File: src/rtl/alu_seq.sv
// alu_seq: multi-cycle handshaked ALU responder.
// Takes one (A, B, sel) request over valid/ready. Add, sub and the logic ops
// finish in one step, mul uses shift-add, and pow uses repeated multiply.
// The result is returned over a valid/ready response channel.
module alu_seq #(
    parameter int WIDTH = 2,
    parameter int OUT_W = 5
) (
    input  logic             clk,
    input  logic             rst_n,
    input  logic             in_valid,
    output logic             in_ready,
    input  logic [WIDTH-1:0] A,
    input  logic [WIDTH-1:0] B,
    input  logic [2:0]       sel,
    output logic             out_valid,
    input  logic             out_ready,
    output logic [OUT_W-1:0] out_data,
    output logic             out_flag
);

    // Internal arithmetic width, plus headroom for a single pow multiply step
    localparam int IW = OUT_W + WIDTH;
    localparam int PW = IW + WIDTH;

    localparam logic [WIDTH-1:0] ONE_W    = WIDTH'(1);
    localparam logic [WIDTH-1:0] MUL_LAST = WIDTH'(WIDTH - 1);
    localparam logic [IW-1:0]    ACC_ONE  = IW'(1);
    localparam logic [IW-1:0]    ACC_ZERO = IW'(0);

    generate
        if (OUT_W < WIDTH + 1) begin : g_bad_out_w
            $error("alu_seq: OUT_W must be at least WIDTH+1");
        end
    endgenerate

    typedef enum logic [1:0] {
        ST_IDLE = 2'd0,
        ST_CALC = 2'd1,
        ST_DONE = 2'd2
    } state_t;

    state_t             state_r;
    state_t             state_s;
    logic [WIDTH-1:0]   a_r;
    logic [WIDTH-1:0]   b_r;
    logic [2:0]         sel_r;
    logic [IW-1:0]      acc_r;
    logic [WIDTH-1:0]   count_r;
    logic               ovf_r;
    logic               out_valid_r;
    logic [OUT_W-1:0]   out_data_r;
    logic               out_flag_r;

    logic [IW-1:0]      a_ext_s;
    logic [IW-1:0]      b_ext_s;
    logic [WIDTH-1:0]   logic_s;
    logic [WIDTH-1:0]   b_m1_s;
    logic [PW-1:0]      prod_s;
    logic [IW-1:0]      step_acc_s;
    logic [IW-1:0]      res_s;
    logic               res_flag_s;
    logic               step_last_s;

    assign a_ext_s   = IW'(a_r);
    assign b_ext_s   = IW'(b_r);
    assign b_m1_s    = b_r - ONE_W;
    assign prod_s    = PW'(acc_r) * PW'(a_r);

    assign in_ready  = (state_r == ST_IDLE);
    assign out_valid = out_valid_r;
    assign out_data  = out_data_r;
    assign out_flag  = out_flag_r;

    // Compute the narrow bitwise result before zero-extension so that nor stays WIDTH bits wide
    always_comb begin
        logic_s = {WIDTH{1'b0}};
        case (sel_r)
            3'd4:    logic_s = a_r & b_r;
            3'd5:    logic_s = a_r | b_r;
            3'd6:    logic_s = a_r ^ b_r;
            3'd7:    logic_s = ~(a_r | b_r);
            default: logic_s = {WIDTH{1'b0}};
        endcase
    end

    // Compute one CALC step: new accumulator, candidate result/flag, and whether this step is the last one
    always_comb begin
        step_acc_s  = acc_r;
        res_s       = ACC_ZERO;
        res_flag_s  = 1'b0;
        step_last_s = 1'b0;
        case (sel_r)
            3'd0: begin
                res_s       = a_ext_s + b_ext_s;
                res_flag_s  = |res_s[IW-1:OUT_W];
                step_last_s = 1'b1;
            end
            3'd1: begin
                res_s       = a_ext_s - b_ext_s;
                res_flag_s  = (a_r < b_r);
                step_last_s = 1'b1;
            end
            3'd2: begin
                if (b_r[count_r]) begin
                    step_acc_s = acc_r + (a_ext_s << count_r);
                end else begin
                    step_acc_s = acc_r;
                end
                res_s       = step_acc_s;
                res_flag_s  = |step_acc_s[IW-1:OUT_W];
                step_last_s = (count_r == MUL_LAST);
            end
            3'd3: begin
                if (b_r == {WIDTH{1'b0}}) begin
                    // A^0 is 1 regardless of A, in a single step
                    step_acc_s  = ACC_ONE;
                    res_s       = ACC_ONE;
                    res_flag_s  = 1'b0;
                    step_last_s = 1'b1;
                end else begin
                    // Overflow is sticky: bits lost at any intermediate step count
                    step_acc_s  = prod_s[IW-1:0];
                    res_s       = prod_s[IW-1:0];
                    res_flag_s  = ovf_r | (|prod_s[PW-1:OUT_W]);
                    step_last_s = (count_r == b_m1_s);
                end
            end
            default: begin
                res_s       = IW'(logic_s);
                res_flag_s  = 1'b0;
                step_last_s = 1'b1;
            end
        endcase
    end

    // FSM state register with synchronous active-low reset
    always_ff @(posedge clk) begin
        if (!rst_n) begin
            state_r <= ST_IDLE;
        end else begin
            state_r <= state_s;
        end
    end

    // FSM next-state logic
    always_comb begin
        state_s = state_r;
        case (state_r)
            ST_IDLE: begin
                if (in_valid) begin
                    state_s = ST_CALC;
                end else begin
                    state_s = ST_IDLE;
                end
            end
            ST_CALC: begin
                if (step_last_s) begin
                    state_s = ST_DONE;
                end else begin
                    state_s = ST_CALC;
                end
            end
            ST_DONE: begin
                if (out_ready) begin
                    state_s = ST_IDLE;
                end else begin
                    state_s = ST_DONE;
                end
            end
            default: state_s = ST_IDLE;
        endcase
    end

    // Operand capture, step accumulator and registered response outputs
    always_ff @(posedge clk) begin
        if (!rst_n) begin
            a_r         <= {WIDTH{1'b0}};
            b_r         <= {WIDTH{1'b0}};
            sel_r       <= 3'd0;
            acc_r       <= ACC_ZERO;
            count_r     <= {WIDTH{1'b0}};
            ovf_r       <= 1'b0;
            out_valid_r <= 1'b0;
            out_data_r  <= {OUT_W{1'b0}};
            out_flag_r  <= 1'b0;
        end else begin
            case (state_r)
                ST_IDLE: begin
                    if (in_valid) begin
                        a_r     <= A;
                        b_r     <= B;
                        sel_r   <= sel;
                        acc_r   <= (sel == 3'd3) ? ACC_ONE : ACC_ZERO;
                        count_r <= {WIDTH{1'b0}};
                        ovf_r   <= 1'b0;
                    end else begin
                        count_r <= count_r;
                    end
                end
                ST_CALC: begin
                    acc_r   <= step_acc_s;
                    count_r <= count_r + ONE_W;
                    ovf_r   <= res_flag_s;
                    if (step_last_s) begin
                        out_valid_r <= 1'b1;
                        out_data_r  <= res_s[OUT_W-1:0];
                        out_flag_r  <= res_flag_s;
                    end else begin
                        out_valid_r <= 1'b0;
                    end
                end
                ST_DONE: begin
                    if (out_ready) begin
                        out_valid_r <= 1'b0;
                    end else begin
                        out_valid_r <= 1'b1;
                    end
                end
                default: begin
                    out_valid_r <= 1'b0;
                end
            endcase
        end
    end

endmodule

File: config.mk
export PLATFORM = asap7
export DESIGN_NAME = alu_seq
export DESIGN_NICKNAME = d
export VERILOG_FILES = /design/src/rtl/alu_seq.sv
export SDC_FILE = /design/constraint.sdc
export NUM_CORES = 1
export LEC_CHECK = 0
export ABC_AREA = 1
export BUFFER_PORTS_ARGS = -buffer_cell BUFx2_ASAP7_75t_R
export CAP_MARGIN = 0
export CORE_MARGIN = 3
export CORE_UTILIZATION = 30
export CORNER = TC
export CTS_CLUSTER_DIAMETER = 20
export DETAILED_ROUTE_END_ITERATION = 8
export GPL_TIMING_DRIVEN = 0
export PLACE_DENSITY_LB_ADDON = 0.25
export SLEW_MARGIN = 20
export SYNTH_ARGS = -nofsm -noshare
export SYNTH_HDL_FRONTEND = slang
export SYNTH_SLANG_ARGS = --single-unit
File: constraint.sdc
# times in ps, capacitances in fF
create_clock -name clk -period 530 [get_ports clk]
set_clock_uncertainty 15 [all_clocks]
set_input_delay 106 -clock clk [delete_from_list [all_inputs] [get_ports clk]]
set_output_delay 106 -clock clk [all_outputs]
set_load 1 [all_outputs]
# Word-level counts from Yosys, hierarchy flattened
# Index checks and enable logic that the tools add are counted.
[word_totals]
regBits = 26
input_bits = 11
output_inout_bits = 8
word_cells = 75
[classes]
n_addsub = 5
mul = 1
magnitude_cmp = 2
n_eq_ne = 14
shifts = 1
muxes = 26
n_bitwise = 5
reduce_logical = 11
[op_table]
columns = ["op", "count"]
rows = [
  ["7-bit two-way mux", 4],
  ["7-bit one-hot mux with 2 select lines", 2],
  ["5-bit one-hot mux with 4 select lines", 1],
  ["3-bit equality test (second input constant)", 4],
  ["3-bit by 2-bit equality test with 1-bit output (second input constant)", 3],
  ["7-bit by 2-bit multiplier with 9-bit output", 1],
  ["1-bit two-way mux", 9],
  ["2-bit one-hot mux with 4 select lines", 1],
  ["7-bit adder", 1],
  ["2-bit by 2-bit << shifter with 7-bit output", 1],
  ["2-bit two-way mux", 3],
  ["2-bit one-hot mux with 3 select lines", 1],
  ["2-bit AND reduction", 3],
  ["2-bit by 1-bit equality test with 1-bit output (second input constant)", 2],
  ["2-bit logical NOT", 2],
  ["1-bit one-hot mux with 2 select lines", 2],
  ["1-bit one-hot mux with 4 select lines", 1],
  ["2-bit one-hot mux with 2 select lines", 1],
  ["4-bit OR reduction", 1],
  ["2-bit by 2-bit adder with 3-bit output", 1],
  ["3-bit by 1-bit equality test with 1-bit output (second input constant)", 1],
  ["3-bit logical NOT", 1],
  ["3-bit by 1-bit != test with 1-bit output (second input constant)", 1],
  ["1-bit one-hot mux with 3 select lines", 1],
  ["other kinds (17)", 17],
]

# Longest topological paths before layout
[depth]
depth_word = 7
depth_mapped = 14
mapped_depth_nobuf = 14

# Worst setup path after synthesis
# No wires, ideal clock.
[synth_path]
path_kind = "reg-to-reg"
from = "register a_r[1]"
to = "register out_flag_r, in the netlist out_flag"
setup_time_ps = 20.8
t_arrival_ps = 383.2
required_ps = 494.2
setup_slack_ps = 111.1
path_stages_with_launch = 14
path_buffers = 0
synth_period_minus_slack_ps = 418.9
path_cell_list = "DFFHQNx1 INVx2 NAND2x1 OR3x1 FAx1 INVx1 FAx1 AND3x1 AOI211x1 OAI21x1 NOR2x1 OAI21x1 NOR2x1 AOI21x1"
[synth_via]
elab_chain_cells = 6
elab_cells_between_ends = 11
classes_between = "add/sub: 1; mul: 1; order compare: 1; shift: 1; mux: 4; bitwise: 1; reduce/logical: 2"
[synth_rtl]
columns = ["element", "line", "rtl"]
rows = [
  ["start: declaration", "45", "logic [WIDTH-1:0] a_r;"],
  ["start signal: assignment", "178", "a_r <= {WIDTH{1'b0}};"],
  ["branches (longest 5 deep; another with 7-bit by 2-bit multiplier with 9-bit output)", "--", ""],
  ["1-bit one-hot mux with 4 select lines (*)", "93", "case (sel_r)"],
  ["end signal: assignment", "208", "out_flag_r <= res_flag_s;"],
  ["end: declaration", "53", "logic out_flag_r;"],
]
# Every way passes the cells marked *. The select of a mux whose other input is x is not followed.
# A chain may end at the register's enable or synchronous reset.

# Worst setup path after layout
# Ends and elaborated chain as after synthesis.

==> impl_results.md <==
* Outcome: completed
* Global Route Usage Sum at 0.0327
* Root Buffer: BUFx4
* Ys flop type: DFFHQNx1
* Largest net degree at the start of global routing at 15
* Cell Area, Synth at 36.5 µm²
* Yosys Warn Count at 1
* Synth cell types at 37
* Die area at approximately 290 µm²
* Die H at 17.0 µm
* Nets at roughly 360
* DRT M2 WL at 336 µm
* Vias in the first global route at roughly 2500
* FP Rows at 39
* First DRT Iteration DRCs at 39
* Total CTS buffers at 3
* GR Overflow Total at 0
* Setup TNS at 0 ps
* Post-CTS Setup Bufs at 0
* Critical Path Fanout Max at 7
* Post-CTS sizing at 0
* Wirelength per Cell at roughly 1.9 µm
* Setup violators final at 0
* WL final at 783 µm
* M3 wire length at 381 µm
* Relative slew slack at 0.598
* Largest cells by area after synthesis: DFFHQNx1 21%, AOI21x1 8.9%, NAND2x1 8.6%
* Initial Util at 0.316
* Die Wd at 17.0 µm
* DRT antenna net count at 0
* Share of layout cells above drive strength 1 at 0.290
* M4 WL at ~56 µm
* Syn avg cell area at 0.114 µm²
* PnR worst setup slack at 77.7 ps
* Detailed placement HPWL at roughly 640 µm
* I/O pin total at 19
* Mapped Nets at around 340
* Synth-to-layout area growth at 10.8%
* Vias at 2652
* Max VDD drop at approximately 1.5 mV
* Clock transition at path regs at 29 ps
* CTS hold repair buffers at 0
* GPL Wtd Cong at 0.527
* Max-slew violation count at 0
* Core ar. at 115 µm²
* Synth top cells by count: 38 x INVx1, 36 x NAND2x1, 28 x AOI21x1
* Pleak at 0.0376 µW
* Worst Tran Pin Value at about 130 ps
* Crit share post-route at 0.853
* Port Buf Inserts at 17
* DRC viols at 0
* Wire length of the first global-routing pass at 1240 µm
* Pwr/cell area at 4000 mW/mm²
* Max Cap Violations at 0
* M3 usage at 0.0661
* Synth Instances at 320
* Drt pass-1 iters at 4
* Grt M4 use at 0.0121
* Antenna diodes at 0
* RSZ-0062 raised after global routing: no
* Top cell type by total area after synthesis: DFFHQNx1
* Post-synthesis sequential area ratio at 0.208
* Hold crit path type: reg -> reg
* Most frequent cell after synthesis: INVx1
* M2 Usage GRT at 0.0767
* Worst path arrival time at 482 ps
* CTS Buffer Depth at 2
* Max Freq at 2210 MHz
* Critical setup path kind: reg -> reg
* Worst EP required at 559 ps
* Total clock sinks at 26
* #FFs+latches synth at 26
* Pre-CTS WS at approximately 76 ps
* Post-synth top area share at 0.208
* Fin crit period at ~450 ps
* Crit path capture type: flip-flop
* Final hold violations at 0
* FFs w/ async S/R, synth at 0
* GR peak layer: M2
* Post-DR vias/cell at around 6.3
* CTS tree: done
* H-tree depth at 1
* CP Launch Type: flip-flop
* Clk Latency, worst-skew pair at 56 ps
## sequential cells by signal (all words and copies together) (netlist names)
signal	flops
a_r	2
acc_r	7
b_r	2
count_r	2
out_data	5
out_flag	1
out_valid	1
ovf_r	1
sel_r	3
state_r	2
## worst max-delay path, stage by stage, from the launching register on
cell      delay, ps
DFFHQNx1         79
INVx2            36
NAND2x1          24
OR3x1            39
FAx1             25
INVx1            23
FAx1             34
AND3x1           42
AOI211x1         30
OAI21x1          20
NOR2x1           17
OAI21x1          20
NOR2x1           19
AOI21x1          13
## cells in the final DEF (no fill, tap or decap), drive strengths merged
cell type / instances
AND2: 14
AND3: 12
AND4: 3
AND5: 2
AO21: 20
AO22: 1
AO221: 1
AO32: 1
AOI21: 28
AOI211: 3
BUF: 31
DFFHQN: 26
FA: 4
INV: 50
NAND2: 39
NAND3: 4
NOR2: 32
NOR3: 3
OA21: 22
OA211: 3
OAI21: 22
OR2: 1
OR3: 10
OR4: 1
OR5: 1
XNOR2: 2
XOR2: 5
## kinds of logic (layout without fill, tap and decap cells)
kind of cell / count (synthesis) / after routing / synth area share
AO/OA/AOI/OAI: 101 / 101 / 0.304
flip-flops: 26 / 26 / 0.208
buffers and inverters: 60 / 81 / 0.108
AND/OR/NAND/NOR: 122 / 122 / 0.327
adder cells (fa/ha/maj): 4 / 4 / 0.0224
XOR/XNOR: 7 / 7 / 0.0311
## power by group
part | internal [µW] | switching, µW | total [µW] | leakage, µW
combinational | 24.8 | 36.3 | 61.1 | 0.0313
sequential | 64.1 | 4.52 | 68.7 | 0.00579
clock | 13.8 | 18.4 | 32.3 | 0.000495
## cell type report
type | instances | area [µm²]
Fill cell | 621 | 75.0
Multi-Input combinational cell | 234 | 25.0
Sequential cell | 26 | 7.58
Inverter | 50 | 2.55
Tap cell | 78 | 2.27
Buffer | 10 | 1.39
Timing Repair Buffer | 17 | 1.24
Clock buffer | 4 | 0.423
## per-layer routing
layer,part of all wire,vias to the layer above
M5,0.010,0
M1,-,1090
M3,0.49,95
M6,0,0
M7,0,-
M4,0.072,13
M2,0.43,1454
## worst paths after layout
check                                  from          end  slack, ps  cells after the start
worst max-delay path                 a_r[1]     out_flag         78                     13
worst min-delay path            out_data[0]  out_data[0]         51                      2
worst max register to register       a_r[1]     out_flag         78                     13
worst min register to register  out_data[0]  out_data[0]         51                      2
## through the flow
step                power [µW]  cells   util  hold slack, ps  area [µm²]
floorplan                  122    320      -            49.7        36.5
global placement           133    415  0.347            51.5        40.0
detailed placement         133    415  0.347            51.9        40.0
CTS                        164    419  0.351            51.8        40.5
global route               168    419  0.351            51.1        40.5
finish                     162    419  0.351            50.8        40.5
Note: power is estimated with default switching activity, not from simulation.
